File: config.mk
export PLATFORM = ihp-sg13g2
export DESIGN_NAME = mac_pair_sequencer
export DESIGN_NICKNAME = d
export VERILOG_FILES = /design/src/rtl/mac_pkg.sv /design/src/rtl/mac_operand_fifo.sv /design/src/rtl/mac_pair_sequencer.sv
export SDC_FILE = /design/constraint.sdc
export NUM_CORES = 1
export LEC_CHECK = 0
export ABC_AREA = 1
export BUFFER_PORTS_ARGS = -buffer_cell sg13g2_buf_2
export CAP_MARGIN = 40
export CORE_ASPECT_RATIO = 1.5
export CORE_MARGIN = 22
export CORE_UTILIZATION = 58
export DETAILED_ROUTE_END_ITERATION = 10
export PLACE_DENSITY = 0.92
export SYNTH_ARGS = -nofsm -noshare
export SYNTH_HDL_FRONTEND = slang
export SYNTH_SLANG_ARGS = --single-unit
File: constraint.sdc
create_clock -name clock -period 2.8 [get_ports clock]
set_input_delay 0.42 -clock clock [delete_from_list [all_inputs] [get_ports clock]]
set_output_delay 0.42 -clock clock [all_outputs]
set_load 0.01 [all_outputs]
File: src/rtl/mac_pkg.sv
// rtl/mac_pkg.sv - shared MAC definitions: default width and sequencer state encoding
package mac_pkg;

    localparam int MAC_WIDTH = 32;

    typedef enum logic [2:0] {
        ST_IDLE,
        ST_LOAD,
        ST_ISSUE,
        ST_WAIT,
        ST_EMIT
    } mac_state_e;

endpackage

File: src/rtl/mac_operand_fifo.sv
// rtl/mac_operand_fifo.sv - synchronous FIFO of {a,b} element pairs with fall-through read
module mac_operand_fifo #(
    parameter int WIDTH = 32,
    parameter int DEPTH = 4
) (
    input  logic                   clock,
    input  logic                   reset,
    input  logic                   push,
    input  logic [WIDTH-1:0]       push_a,
    input  logic [WIDTH-1:0]       push_b,
    input  logic                   pop,
    output logic [WIDTH-1:0]       pop_a,
    output logic [WIDTH-1:0]       pop_b,
    output logic                   full,
    output logic                   empty,
    output logic [$clog2(DEPTH):0] count
);

    localparam int AW = $clog2(DEPTH);

    logic [WIDTH-1:0] mem_a_q [DEPTH];
    logic [WIDTH-1:0] mem_b_q [DEPTH];
    logic [AW-1:0]    wr_ptr_q, wr_ptr_d;
    logic [AW-1:0]    rd_ptr_q, rd_ptr_d;
    logic [AW:0]      count_q, count_d;
    logic             do_push, do_pop;

    assign full    = (count_q == (AW+1)'(DEPTH));
    assign empty   = (count_q == '0);
    assign count   = count_q;
    assign pop_a   = mem_a_q[rd_ptr_q];
    assign pop_b   = mem_b_q[rd_ptr_q];
    assign do_pop  = pop & ~empty;
    // A full FIFO still takes a push when the same cycle frees a slot.
    assign do_push = push & (~full | do_pop);

    // Pointer and occupancy next-state; pointers wrap naturally at DEPTH.
    always_comb begin
        wr_ptr_d = wr_ptr_q;
        rd_ptr_d = rd_ptr_q;
        count_d  = count_q;
        if (do_push) begin
            wr_ptr_d = wr_ptr_q + AW'(1);
        end
        if (do_pop) begin
            rd_ptr_d = rd_ptr_q + AW'(1);
        end
        case ({do_push, do_pop})
            2'b10:   count_d = count_q + (AW+1)'(1);
            2'b01:   count_d = count_q - (AW+1)'(1);
            default: count_d = count_q;
        endcase
    end

    // Pointer and occupancy registers.
    always_ff @(posedge clock) begin
        if (reset) begin
            wr_ptr_q <= '0;
            rd_ptr_q <= '0;
            count_q  <= '0;
        end else begin
            wr_ptr_q <= wr_ptr_d;
            rd_ptr_q <= rd_ptr_d;
            count_q  <= count_d;
        end
    end

    // Element storage; contents are don't-care until written, so no reset.
    always_ff @(posedge clock) begin
        if (do_push) begin
            mem_a_q[wr_ptr_q] <= push_a;
            mem_b_q[wr_ptr_q] <= push_b;
        end
    end

endmodule

File: src/rtl/mac_pair_sequencer.sv
// rtl/mac_pair_sequencer.sv - feeds element pairs to the dual-product MAC and accumulates a dot product
module mac_pair_sequencer
    import mac_pkg::*;
#(
    parameter int WIDTH = MAC_WIDTH,
    parameter int DEPTH = 4,
    parameter int LEN_W = 16
) (
    input  logic             clock,
    input  logic             reset,
    input  logic             start,
    input  logic [LEN_W-1:0] len,
    output logic             busy,
    output logic             done,
    input  logic             in_valid,
    output logic             in_ready,
    input  logic [WIDTH-1:0] in_a,
    input  logic [WIDTH-1:0] in_b,
    input  logic             mac_input_ready,
    output logic             mac_input_valid,
    output logic [WIDTH-1:0] mac_x,
    output logic [WIDTH-1:0] mac_y,
    output logic [WIDTH-1:0] mac_x2,
    output logic [WIDTH-1:0] mac_y2,
    output logic [WIDTH-1:0] mac_prev,
    input  logic             mac_output_valid,
    output logic             mac_output_ready,
    input  logic [WIDTH-1:0] mac_result,
    output logic             res_valid,
    input  logic             res_ready,
    output logic [WIDTH-1:0] res_data
);

    mac_state_e       state_q, state_d;
    logic [LEN_W-1:0] len_q, len_d;
    logic [LEN_W-1:0] accepted_q, accepted_d;
    logic [LEN_W-1:0] consumed_q, consumed_d;
    logic [WIDTH-1:0] acc_q, acc_d;
    logic [WIDTH-1:0] x_q, x_d, y_q, y_d, x2_q, x2_d, y2_q, y2_d;
    logic             half_q, half_d;

    logic                   fifo_push, fifo_pop, fifo_full, fifo_empty;
    logic [WIDTH-1:0]       fifo_a, fifo_b;
    logic [$clog2(DEPTH):0] fifo_count_unused;

    // Intake runs in every busy state so the FIFO prefetches while the MAC works.
    assign busy      = (state_q != ST_IDLE);
    assign in_ready  = busy & ~fifo_full & (accepted_q < len_q);
    assign fifo_push = in_valid & in_ready;
    assign mac_x     = x_q;
    assign mac_y     = y_q;
    assign mac_x2    = x2_q;
    assign mac_y2    = y2_q;
    assign mac_prev  = '0;
    assign res_data  = acc_q;

    mac_operand_fifo #(
        .WIDTH (WIDTH),
        .DEPTH (DEPTH)
    ) u_fifo (
        .clock  (clock),
        .reset  (reset),
        .push   (fifo_push),
        .push_a (in_a),
        .push_b (in_b),
        .pop    (fifo_pop),
        .pop_a  (fifo_a),
        .pop_b  (fifo_b),
        .full   (fifo_full),
        .empty  (fifo_empty),
        .count  (fifo_count_unused)
    );

    // Next-state, datapath updates and handshake outputs.
    always_comb begin
        state_d          = state_q;
        len_d            = len_q;
        accepted_d       = accepted_q;
        consumed_d       = consumed_q;
        acc_d            = acc_q;
        x_d              = x_q;
        y_d              = y_q;
        x2_d             = x2_q;
        y2_d             = y2_q;
        half_d           = half_q;
        fifo_pop         = 1'b0;
        mac_input_valid  = 1'b0;
        mac_output_ready = 1'b0;
        res_valid        = 1'b0;
        done             = 1'b0;

        if (fifo_push) begin
            accepted_d = accepted_q + LEN_W'(1);
        end

        case (state_q)
            ST_IDLE: begin
                if (start) begin
                    len_d      = len;
                    acc_d      = '0;
                    accepted_d = '0;
                    consumed_d = '0;
                    half_d     = 1'b0;
                    state_d    = (len == '0) ? ST_EMIT : ST_LOAD;
                end
            end
            ST_LOAD: begin
                if (!fifo_empty) begin
                    fifo_pop   = 1'b1;
                    consumed_d = consumed_q + LEN_W'(1);
                    if (!half_q) begin
                        x_d  = fifo_a;
                        y_d  = fifo_b;
                        x2_d = '0;
                        y2_d = '0;
                        // An odd tail leaves the second product zeroed.
                        if (consumed_d == len_q) begin
                            state_d = ST_ISSUE;
                        end else begin
                            half_d = 1'b1;
                        end
                    end else begin
                        x2_d    = fifo_a;
                        y2_d    = fifo_b;
                        half_d  = 1'b0;
                        state_d = ST_ISSUE;
                    end
                end
            end
            ST_ISSUE: begin
                mac_input_valid = 1'b1;
                if (mac_input_ready) begin
                    state_d = ST_WAIT;
                end
            end
            ST_WAIT: begin
                mac_output_ready = 1'b1;
                if (mac_output_valid) begin
                    acc_d   = acc_q + mac_result;
                    state_d = (consumed_q == len_q) ? ST_EMIT : ST_LOAD;
                end
            end
            ST_EMIT: begin
                res_valid = 1'b1;
                if (res_ready) begin
                    done    = 1'b1;
                    state_d = ST_IDLE;
                end
            end
            default: state_d = ST_IDLE;
        endcase
    end

    // State and datapath registers.
    always_ff @(posedge clock) begin
        if (reset) begin
            state_q    <= ST_IDLE;
            len_q      <= '0;
            accepted_q <= '0;
            consumed_q <= '0;
            acc_q      <= '0;
            x_q        <= '0;
            y_q        <= '0;
            x2_q       <= '0;
            y2_q       <= '0;
            half_q     <= 1'b0;
        end else begin
            state_q    <= state_d;
            len_q      <= len_d;
            accepted_q <= accepted_d;
            consumed_q <= consumed_d;
            acc_q      <= acc_d;
            x_q        <= x_d;
            y_q        <= y_d;
            x2_q       <= x2_d;
            y2_q       <= y2_d;
            half_q     <= half_d;
        end
    end

endmodule

## After elaboration in Yosys (flattened, before gate mapping)

Memory sizes are Yosys's and may differ from the RTL's. A register that Yosys moved wholly into a read port is not among the register bits.
Cells that the tools add are included.

| word-level totals | value |
|---|---|
| input port bits | 119 |
| output and inout bits | 198 |
| bits in writable memories | 256 |
| logic and storage cells | 100 |
| bits in registers | 219 |
| memories | 2 |

| operators by class | value |
|---|---|
| order comparisons | 1 |
| mux-type cells | 40 |
| add/subtract/negate cells | 7 |
| eq/ne operators | 15 |
| bitwise operators | 9 |
| reductions and logical operators | 13 |

Memory list:

| memory | words | bits a word | rd ports | clocked after memory_dff | write ports | line | source |
|---|---|---|---|---|---|---|---|
| u_fifo.mem_a_q | 4 | 32 | 1 | 1 | 1 | mac_operand_fifo.sv:21 | `logic [WIDTH-1:0] mem_a_q [DEPTH];` |
| u_fifo.mem_b_q | 4 | 32 | 1 | 1 | 1 | mac_operand_fifo.sv:22 | `logic [WIDTH-1:0] mem_b_q [DEPTH];` |

Operators by type and width:

| kind | number |
|---|---|
| $mux W32 | 4 |
| $mux W16 | 5 |
| $pmux W32 S2 | 1 |
| $add A16 B1 Y16 const B | 2 |
| $add A32 B32 Y32 | 1 |
| $eq A16 B16 Y1 | 2 |
| $pmux W16 S2 | 1 |
| $mux W3 | 9 |
| $logic_not A16 Y1 | 1 |
| $lt A16 B16 Y1 | 1 |
| $pmux W3 S5 | 1 |
| $mux W1 | 13 |
| $ne A2 B2 Y1 const B | 5 |
| $reduce_and A3 Y1 | 3 |
| $mux W2 | 4 |
| $eq A3 B2 Y1 const B | 2 |
| $eq A3 B3 Y1 const B | 2 |
| $logic_not A3 Y1 | 2 |
| $pmux W3 S2 | 1 |
| $reduce_and A6 Y1 | 1 |
| $reduce_bool A2 Y1 | 3 |
| $and A1 B1 Y1 | 5 |
| $add A2 B1 Y2 const B | 2 |
| $reduce_and A2 Y1 | 2 |
| 10 further kinds | 12 |

## Logic depth before layout (Yosys ltp)

Gate-level depths: netlist of run 1.

| logic depth | value |
|---|---|
| depth in word-level cells | 8 |
| mapped depth | 36 |

## Cells and area by module

From an unflattened synthesis of run 1, not the netlist that was laid out.

| second synthesis, totals | value |
|---|---|
| cells, all modules | 2725 |
| area, all modules | 43501.1 um^2 |

By module, submodules not included:

| module | area an instance (um^2) | cells an instance | sequential area each (um^2) | instances |
|---|---|---|---|---|
| mac_operand_fifo | 22986.0 | 1318 | 12982.0 | 1 |
| mac_pair_sequencer | 20515.0 | 1407 | 10385.6 | 1 |

## Least setup slack after synthesis of run 1

No wires, ideal clock.

| timing path | value |
|---|---|
| path type | input port to flip-flop |
| start point | in mac_result[0] |
| end point | reg acc_q[30] (netlist: res_data[30]) |
| buffers on the path | 0 |
| stages on the path | 32 |
| arrival | 2.403 ns |
| data required time | 2.676 ns |
| path slack | 0.273 ns |
| path through | nand2_2 o21ai_1 nand2_2 nand3_1 nand3_1 nand2_2 nand3_1 nand3_1 nand3_1 nand2b_2 nand3b_1 nand2b_2 nand3_1 nand2b_2 nand3_1 nand2_2 nand2_2 nand2b_2 nand2_2 nand2_2 nand2_2 nand2_2 nand2_2 nand2_2 nand2_2 nand2_2 nand2_2 nand2_2 nand2_2 nand3_1 nand3_1 a21oi_2 |

| on the way | value |
|---|---|
| longest elaborated chain between the ends | 3 |

Ends and longest elaborated chain:

| item | line | source |
|---|---|---|
| start: declaration | mac_pair_sequencer.sv:28 | `input logic [WIDTH-1:0] mac_result,` |
| $add A32 B32 Y32 | mac_pair_sequencer.sv:139 | `acc_d = acc_q + mac_result;` |
| $mux W32 | mac_pair_sequencer.sv:138 | `if (mac_output_valid) begin` |
| $pmux W32 S2 | mac_pair_sequencer.sv:96 | `case (state_q)` |
| end signal: assignment | mac_pair_sequencer.sv:161 | `acc_q <= '0;` |
| end signal: assignment | mac_pair_sequencer.sv:172 | `acc_q <= acc_d;` |
| end: declaration | mac_pair_sequencer.sv:38 | `logic [WIDTH-1:0] acc_q, acc_d;` |

No other way between the ends. The select of a mux whose other input is x is not followed.
A chain may end at the register's enable or synchronous reset.

## Worst setup path after layout of run 1

| timing path | value |
|---|---|
| start point | reg len_q[1] |
| end point | reg accepted_q[14] |

| on the way | value |
|---|---|
| longest elaborated chain between the ends | 6 |

Ends and longest elaborated chain:

| item | line | source |
|---|---|---|
| start: declaration | mac_pair_sequencer.sv:35 | `logic [LEN_W-1:0] len_q, len_d;` |
| start signal: assignment | mac_pair_sequencer.sv:169 | `len_q <= len_d;` |
| $lt A16 B16 Y1 (*) | mac_pair_sequencer.sv:48 | `assign in_ready = busy & ~fifo_full & (accepted_q < len_q);` |
| $and A1 B1 Y1 (*) | mac_pair_sequencer.sv:48 |  |
| $and A1 B1 Y1 (*) | mac_pair_sequencer.sv:49 | `assign fifo_push = in_valid & in_ready;` |
| $mux W16 (*) | mac_pair_sequencer.sv:92 | `if (fifo_push) begin` |
| $mux W16 | mac_pair_sequencer.sv:98 | `if (start) begin` |
| $mux W16 (*) | mac_pair_sequencer.sv:96 |  |
| end signal: assignment | mac_pair_sequencer.sv:170 | `accepted_q <= accepted_d;` |
| end: declaration | mac_pair_sequencer.sv:36 | `logic [LEN_W-1:0] accepted_q, accepted_d;` |

Every way passes the cells marked *; elsewhere a longest branch is shown, timed or not.

==> results of run 1 <==
## layout make-up
type | count | area [µm²]
fillers | 3069 | 19400
flip-flops and latches | 477 | 23400
repair buffers | 591 | 4930
clock buffers | 82 | 3700
multi-input cells | 1710 | 15000
inverters | 405 | 2240
tie cells | 509 | 3690
## flip-flops by register name, indices dropped and copies added (netlist names), named ones only
name / cells
u_fifo.wr_ptr_q: 2
res_data: 32
mac_x2: 32
state_q: 3
u_fifo.mem_b_q: 128
consumed_q: 16
len_q: 16
accepted_q: 16
mac_x: 32
u_fifo.mem_a_q: 128
mac_y2: 32
u_fifo.rd_ptr_q: 2
mac_y: 32
half_q: 1
u_fifo.count: 3
## kinds of logic after synthesis
group	count (synthesis)	synth area share, %
other cells	2	0.0344
buf+inv	625	9.18
xor+xnor	31	1.07
compound gates	895	19.7
simple gates	784	14.7
flops	477	55.4
## cell usage in the layout, fill, tap and decap left out, types with 2 or more instances in the layout
master      n
nor2_1    179
inv_2      11
nor3_1     30
nand3_1    25
and2_1      8
buf_8       6
tielo      32
a21oi_1   299
a22oi_1    75
or2_1       7
dfrbpq_1  470
nor2_2     16
nand2b_1    7
nand2b_2    4
nor2b_1     5
buf_2     301
a221oi_1    6
a21oi_2     2
buf_1     283
inv_1     391
buf_16     81
nand3b_1    5
nand2_1   427
and3_1      3
tiehi     477
o21ai_1   512
inv_4       3
nand2_2    54
dfrbpq_2    7
nand4_1     7
xor2_1     16
nor4_1      6
xnor2_1    15
buf_4       2
## layer usage
layer   GRT usage, %  vias up  part of all wire, %
Metal1             -    10900                    -
Metal3          17.4      891                   42
Metal5             0        -                0.036
Metal4         0.507        6                  6.0
Metal2          31.1     9696                   52
## metrics by stage
stage	total power (W)	hold slack, ns	area [µm²]	setup TNS (ns)	instances
3_3_place_gp	0.0157	0.276	48900	0	3657
3_5_place_dp	0.0159	0.281	48900	-0.163	3657
4_1_cts	0.0223	0.213	52600	0	3739
6_report	0.0223	0.285	52900	0	3774
2_1_floorplan	0.0145	0.268	45900	0	3321
5_1_grt	0.0232	0.239	52900	-0.262	3774
## timing repair
item                       4_1_cts  5_1_grt
setup endpoints to repair        0       10
resized for setup                0       14
setup buffers                    0       35
## worst paths after layout
check	end	slack [ns]	depth (start not counted)
worst max-delay path	accepted_q[14]	0.14	31
worst min-delay path	len_q[8]	0.29	3
worst max register to register	accepted_q[14]	0.14	31
worst min register to register	u_fifo.mem_b_q[0][10]	0.29	2
## report_power, final
part	switching (W)	internal, W
clock	0.00205	0.00422
combinational	0.00259	0.00137
sequential	0.000605	0.0115
total	0.00525	0.0171
## critical path, delay by kind of cell, from the launching register on
family | cells | cell delay (ns)
AOI/OAI and AO/OA | 7 | 0.63
buffers and inverters | 5 | 0.26
and+or+nand+nor | 19 | 1.49
DFF | 1 | 0.19
## Yosys cell counts, types with 8 or more instances
master    number
inv_1        392
nor2_2        15
a22oi_1       75
nand2_2       51
nor2_1       180
o21ai_1      512
xor2_1        16
xnor2_1       15
nand2_1      430
nand3_1       25
buf_1        213
a21oi_1      300
and2_1         8
inv_2         10
dfrbpq_1     477
nor3_1        30
==> results.py, run 1 <==
metrics = {
    "status": {
        "outcome": "finished with violations",
        "violations": "max-fanout violations",
    },
    "placed_design": {
        "placement.setup.worst_slack_ns": -0.0823,
        "gp_congestion": 0.564,
        "dp_hpwl_um": 68500,
        "io_buffers": 284,
    },
    "setup_path": {
        "crit_start": "len_q[1]",
        "cpPeakStageDelay_ns": 0.19,
        "worstPathArrival_ns": 2.85,
        "timing.rr.start": "len_q[1]",
        "crit_path_end_kind": "flop",
        "crit_path_max_fanout": 3,
        "cpMostUsedCell": "nand2_2",
        "required_ns": 2.99,
        "slowest_stage": "dfrbpq_2",
        "critPathKind": "reg -> reg",
        "startpoint_type": "flop",
    },
    "detailed_routing": {
        "first_iter_violations": 1353,
        "wl_metal3_um": 38700,
        "route.detailed.drc": 0,
        "viasPerCell": 5.69,
        "first_pass_iters": 5,
        "vias": 21500,
        "dr_wl_metal4_um": 5600,
        "drt-total-wl_um": 92600,
        "ant_nets": 0,
        "metal2_length_um": 48300,
        "wl_per_cell_um": 24.5,
    },
    "final_layout": {
        "layout.nets": 3890,
        "syn_to_final_growth_pct": 25.4,
        "antennaDiodeCount": 0,
        "drive_gt1_share_pct": 12.9,
        "fin_util_pct": 73.2,
    },
    "logic_synthesis": {
        "netlist.top_cell.by_area": "dfrbpq_1",
        "synthCells": 2814,
        "synthFlopType": "dfrbpq_1",
        "yosys_warnings": 1,
        "ys_ff_latch": 477,
        "synth_top_area_share_pct": 55.4,
        "ys_top_cells_by_area": "dfrbpq_1 (55%), o21ai_1 (11%), nand2_1 (7.4%)",
        "yosysUniqueCellTypes": 34,
        "avgSynthCellArea_um2": 15.0,
        "ys_seq_area_share_pct": 55.4,
        "syn-cell-area_um2": 42200,
    },
    "pwr": {
        "p_leak_nw": 1580,
        "power.density_nw_per_um2": 422,
        "ir_worst_vdd_mv": 9.11,
    },
    "floorplan": {
        "initial_core_util_pct": 58.4,
        "die_h_um": 374,
        "n_tap_cell": 0,
        "coreArea_um2": 72300,
        "die-area_um2": 98900,
        "num_rows": 87,
        "io_pins": 317,
        "die-width_um": 264,
    },
    "global_route": {
        "grt_pass1_wl_um": 139000,
        "grt_max_degree": 17,
        "grt_pass1_vias": 20000,
        "gr-total-overflow": 0,
        "antenna_found_initial": 0,
        "track_usage_pct": 11.9,
    },
    "clock_network": {
        "cts_hold_buffers": 0,
        "cts_tree": "done",
        "clock_latency_ns": 0.32,
        "cts-root-buf": "buf_16",
        "htreeDepth": 4,
        "cts_max_path_buffers": 3,
        "numCtsBuffers": 77,
        "path_clk_slew_ns": 0.02,
        "cts_sinks": 477,
    },
    "timing": {
        "drv_fanout": 1,
        "fin_crit_ns": 2.66,
        "rsz0062_at_grt": "true",
        "tightest_slew_ns": 0.599,
        "hold_viol": 0,
        "relSlewSlack_pct": 76.1,
        "finClkSkew_ns": 0.0125,
        "drv_slew": 0,
        "finalSetupViolCount": 0,
        "post-route-period-util_pct": 95.1,
        "max_clock_freq_mhz": 376,
        "worst_slack_ns": 0.137,
    },
    "job": {
        "cap_violations": 0,
    },
    "min_path": {
        "min_path_type": "in -> reg",
        "min-delay-start": "len[8]",
    },
}
Power figures use the tool's default switching activity.
==> run 2: changes to the inputs <==
clock period = 3 ns   (was 2.8 ns; I/O delays follow)
==> run 2 against run 1 <==
  * The flow still finishes with violations (max-fanout violations)
  * Non-clock buffer count down 60
  * Sequential share of layout area up 0.47 points
  * Cell count down 1.6%
  * Via count down 2.2%
  * First-iteration DRC count up 5.2%
  * Clock power down 6.4%
  * Core utilization down 0.82 points
  * Critical endpoint is now accepted_q[15]
==> results.py, run 2 (synthesized netlist as in run 1, its figures left out) <==
metrics = {
    "status": {
        "outcome": "finished with violations",
        "violations": "max-fanout violations",
    },
    "setup_path": {
        "timing.rr.start": "len_q[1]",
        "critPathKind": "reg -> reg",
        "required_ns": 3.19,
        "cpPeakStageDelay_ns": 0.21,
        "reg2regPathDepth": 31,
        "r2r-end": "accepted_q[15]",
        "slowest_stage": "dfrbpq_1",
        "cpMostUsedCell": "nand2_2",
        "ff2ff_setup_slack_ns": 0.30,
        "worstPathArrival_ns": 2.88,
        "crit_path_max_fanout": 6,
        "startpoint_type": "flop",
        "crit_path_end_kind": "flop",
    },
    "floorplan": {
        "die-area_um2": 98900,
        "initial_core_util_pct": 58.4,
        "io_pins": 317,
        "die_h_um": 374,
        "num_rows": 87,
        "n_tap_cell": 0,
        "die-width_um": 264,
        "coreArea_um2": 72300,
    },
    "clock_network": {
        "numCtsBuffers": 77,
        "cts_tree": "done",
        "cts-root-buf": "buf_16",
        "path_clk_slew_ns": 0.02,
        "cts_sinks": 477,
        "htreeDepth": 4,
        "cts_max_path_buffers": 3,
        "cts_resized": 0,
        "clock_latency_ns": 0.31,
    },
    "job": {
        "cap_violations": 0,
    },
    "timing": {
        "relSlewSlack_pct": 74.5,
        "worst_slack_ns": 0.304,
        "fin_setup_tns_ns": 0,
        "fin_crit_ns": 2.70,
        "tightest_slew_ns": 0.639,
        "rsz0062_at_grt": "false",
        "hold_viol": 0,
        "drv_slew": 0,
        "finalSetupViolCount": 0,
        "finClkSkew_ns": 0.00821,
        "post-route-period-util_pct": 89.9,
        "max_clock_freq_mhz": 371,
        "drv_fanout": 1,
    },
    "pwr": {
        "ir_worst_vdd_mv": 12.4,
        "power.density_nw_per_um2": 396,
        "p_leak_nw": 1600,
    },
    "detailed_routing": {
        "route.detailed.drc": 0,
        "vias": 21000,
        "dr_wl_metal4_um": 5240,
        "first_pass_iters": 5,
        "ant_nets": 0,
        "viasPerCell": 5.66,
        "first_iter_violations": 1424,
        "wl_per_cell_um": 24.6,
        "drt-total-wl_um": 91200,
        "metal2_length_um": 48100,
        "wl_metal3_um": 37900,
    },
    "placed_design": {
        "io_buffers": 284,
        "dp_hpwl_um": 68600,
        "placed_area_um2": 48600,
        "placement.setup.worst_slack_ns": 0.0706,
        "gp_congestion": 0.564,
        "dp_cells": 3630,
    },
    "final_layout": {
        "drive_gt1_share_pct": 12.3,
        "antennaDiodeCount": 0,
        "layout_commonest_cell": "o21ai_1",
        "reg_top3": "u_fifo.mem_a_q: 128 flops, u_fifo.mem_b_q: 128 flops",
        "fillers": 3131,
        "syn_to_final_growth_pct": 24.0,
        "layout.nets": 3830,
        "regArea_um2": 23400,
        "instances_no_fill": 3714,
        "mostFrequentLayoutCells": "o21ai_1 (512), dfrbpq_1 (477), tiehi (477)",
        "design_area_um2": 52300,
        "multi_input_area_um2": 15000,
    },
    "global_route": {
        "grt_pass1_wl_um": 139000,
        "grt_max_degree": 17,
        "track_usage_pct": 11.9,
        "grt_pass1_vias": 20100,
        "antenna_found_initial": 0,
        "gr-total-overflow": 0,
    },
    "min_path": {
        "holdPathStages": 2,
        "min-delay-start": "u_fifo.mem_b_q[0][12]",
        "min_path_type": "reg -> reg",
        "hold_end": "u_fifo.mem_b_q[0][12]",
    },
}
-- run 2: changes by cell type in the layout (fill, tap and decap cells not counted), moves of 2 or more --
cell,delta
buf_4,-2
nand2_1,+3
buf_8,-5
dfrbpq_1,+7
buf_2,-13
dfrbpq_2,-7
nand2_2,-3
buf_1,-40
-- run 2: worst max-delay path by stage --
stage                  start              to  slack, ns  cells after the start
5_1_grt             len_q[2]  accepted_q[15]      0.003                     31
3_5_place_dp   mac_result[0]    res_data[31]       0.07                     37
4_1_cts             len_q[2]  accepted_q[15]       0.30                     31
2_1_floorplan  mac_result[0]    res_data[30]       0.44                     32
6_report            len_q[1]  accepted_q[15]       0.30                     31
3_3_place_gp   mac_result[0]    res_data[31]       0.15                     37
-- run 2: area by class of cell --
cell class,count,share of cell area [%]
sequential,477,44.7
clock buffer,82,7.07
multi-input combinational,1710,28.6
inverter,405,4.28
timing repair buffer,531,8.36
tie,509,7.06
-- run 2: worst max-delay path, delay by kind of cell (launching register included) --
kind,cells,cell delay [ns]
buffers and inverters,4,0.22
DFF,1,0.21
and+or+nand+nor,20,1.53
AOI/OAI and AO/OA,7,0.62
-- run 2: power by group --
part	internal [W]	total, W	switching, W
clock	0.00394	0.00588	0.00193
combinational	0.00121	0.00359	0.00238
sequential	0.0107	0.0113	0.000557
total	0.0159	0.0207	0.00487
-- run 2: routing by layer --
layer	vias to the layer above	share of wire [%]	track usage, %
Metal1	10800	-	-
Metal3	841	41	17.3
Metal4	16	5.7	0.665
Metal5	-	0.053	0
Metal2	9389	53	31.2
-- run 2: through the flow --
stage	util, %	hold WS (ns)	power (W)
final	72.4	0.285	0.0207
after global routing	72.4	0.277	0.0215
after CTS	72.4	0.278	0.0207
after detailed placement	67.2	0.281	0.0148
after global placement	67.2	0.277	0.0146
after floorplan	-	0.268	0.0135
-- run 2: what timing repair did --
item / 4_1_cts / 5_1_grt
setup buffers: 0 / 2
hold buffers: 0 / 0
endpoints found under the setup margin: 0 / 1
==> run 3: changes to the inputs <==
CORE_MARGIN = 17   (was 22)
RECOVER_POWER = 50   (was default)
==> run 3 against run 2 <==
  * The run still ends with max-fanout violations unresolved
  * Clock skew grew 0.00056 ns
  * Clock power is essentially flat
  * Core utilization grew 0.65 points
  * Via count grew 0.26%
  * Die area shrank 6.4%
  * Fmax is essentially flat
  * Non-clock buffer count grew 13
  * Sequential share of layout area grew 0.12 points
  * Final area shrank 0.26%
  * Critical path type unchanged
  * Critical endpoint unchanged
  * Highest routed layer unchanged
==> results.py, run 3 (synthesized netlist as in run 1, its figures left out) <==
metrics = {
    "status": {
        "outcome": "finished with violations",
        "violations": "max-fanout violations",
    },
    "placed_design": {
        "dp_cells": 3642,
        "gp_congestion": 0.549,
        "io_buffers": 284,
        "placement.setup.worst_slack_ns": 0.0727,
        "dp_hpwl_um": 66400,
    },
    "clock_network": {
        "cts-root-buf": "buf_16",
        "clock_latency_ns": 0.31,
        "cts_tree": "done",
        "cts_hold_buffers": 0,
        "cts_sinks": 477,
        "numCtsBuffers": 77,
        "htreeDepth": 4,
        "cts_resized": 0,
        "cts_max_path_buffers": 3,
        "postCtsSetupBuffers": 0,
        "path_clk_slew_ns": 0.02,
    },
    "timing": {
        "finalSetupViolCount": 0,
        "drv_slew": 0,
        "fin_crit_ns": 2.70,
        "relSlewSlack_pct": 72.1,
        "hold_viol": 0,
        "finClkSkew_ns": 0.00877,
        "max_clock_freq_mhz": 371,
        "tightest_slew_ns": 0.700,
        "fin_setup_tns_ns": 0,
        "drv_fanout": 1,
        "post-route-period-util_pct": 89.9,
        "worst_slack_ns": 0.303,
    },
    "floorplan": {
        "initial_core_util_pct": 59.1,
        "die-area_um2": 92600,
        "io_pins": 317,
        "die-width_um": 254,
        "die_h_um": 364,
        "n_tap_cell": 0,
        "num_rows": 86,
        "coreArea_um2": 71500,
    },
    "global_route": {
        "grt-busiest-layer": "Metal2",
        "grt_pass1_vias": 20200,
        "grt.metal4_usage_pct": 0.610,
        "antenna_found_initial": 0,
        "gr-usage-metal3_pct": 18.3,
        "grt_pass1_wl_um": 139000,
        "grt_max_degree": 17,
        "gr-total-overflow": 0,
        "grtUsagemetal2_pct": 32.8,
        "track_usage_pct": 12.5,
    },
    "pwr": {
        "p_leak_nw": 1540,
        "power.density_nw_per_um2": 397,
        "ir_worst_vdd_mv": 21.8,
    },
    "setup_path": {
        "startpoint_type": "flop",
        "crit_path_end_kind": "flop",
        "timing.rr.start": "len_q[2]",
        "critPathKind": "reg -> reg",
        "cpMostUsedCell": "nand2_2",
        "cpPeakStageDelay_ns": 0.21,
        "crit_start": "len_q[2]",
        "required_ns": 3.19,
        "worstPathArrival_ns": 2.89,
        "crit_path_max_fanout": 6,
        "slowest_stage": "dfrbpq_1",
    },
    "detailed_routing": {
        "wl_metal3_um": 37100,
        "drt-total-wl_um": 89800,
        "first_iter_violations": 1568,
        "wl_per_cell_um": 24.1,
        "ant_nets": 0,
        "metal2_length_um": 47800,
        "dr_wl_metal4_um": 4900,
        "viasPerCell": 5.65,
        "vias": 21100,
        "first_pass_iters": 5,
        "route.detailed.drc": 0,
    },
    "final_layout": {
        "instances_no_fill": 3727,
        "drive_gt1_share_pct": 8.18,
        "layout.nets": 3843,
        "fin_util_pct": 73.0,
        "reg_top3": "u_fifo.mem_a_q: 128 flops, u_fifo.mem_b_q: 128 flops",
        "layout_commonest_cell": "o21ai_1",
        "syn_to_final_growth_pct": 23.6,
        "mostFrequentLayoutCells": "o21ai_1 (512), dfrbpq_1 (477), tiehi (477)",
        "antennaDiodeCount": 0,
    },
    "min_path": {
        "min_path_type": "reg -> reg",
        "min-delay-start": "u_fifo.mem_b_q[2][7]",
    },
    "job": {
        "cap_violations": 0,
    },
}
-- run 3: cell types whose count changed in the layout (fill, tap and decap cells not counted), sizes merged --
cell / change
buf: +13
-- run 3: power breakdown --
part | switching, W | total, W | internal [W]
registers | 0.000567 | 0.0113 | 0.0107
clock network | 0.00192 | 0.00586 | 0.00394
logic | 0.00237 | 0.00357 | 0.00120
-- run 3: worst max-delay path: cells and delay by family, from the launching register on --
family | cells | cell delay (ns)
buf+inv | 4 | 0.21
flops | 1 | 0.21
compound gates | 7 | 0.66
simple gates | 20 | 1.49
-- run 3: metrics by stage --
| stage | instance area (µm²) | total power [W] | hold WS [ns] |
|---|---|---|---|
| after detailed placement | 48800 | 0.0148 | 0.281 |
| after global routing | 52200 | 0.0215 | 0.272 |
| final | 52200 | 0.0207 | 0.287 |
| after CTS | 52500 | 0.0208 | 0.276 |
| after global placement | 48800 | 0.0146 | 0.276 |
| after floorplan | 45900 | 0.0135 | 0.268 |
-- run 3: cell type report --
class / count / area [µm²]
fill: 3126 / 19300
timing repair buffer: 544 / 4240
tie: 509 / 3690
clock buffer: 82 / 3700
multi-input combinational: 1710 / 15000
sequential: 477 / 23400
inverter: 405 / 2240
-- run 3: routing by layer --
metal	share of wire, %	up-vias
Metal4	5.4	7
Metal5	0.049	-
Metal1	-	10800
Metal2	53	9459
Metal3	41	800
-- run 3: worst paths after layout --
| kind | end | slack [ns] | cells after the start |
|---|---|---|---|
| worst max-delay path | accepted_q[15] | 0.30 | 31 |
| worst min-delay path | u_fifo.mem_b_q[2][7] | 0.29 | 2 |
| worst max register to register | accepted_q[15] | 0.30 | 31 |
| worst min register to register | u_fifo.mem_b_q[2][7] | 0.29 | 2 |
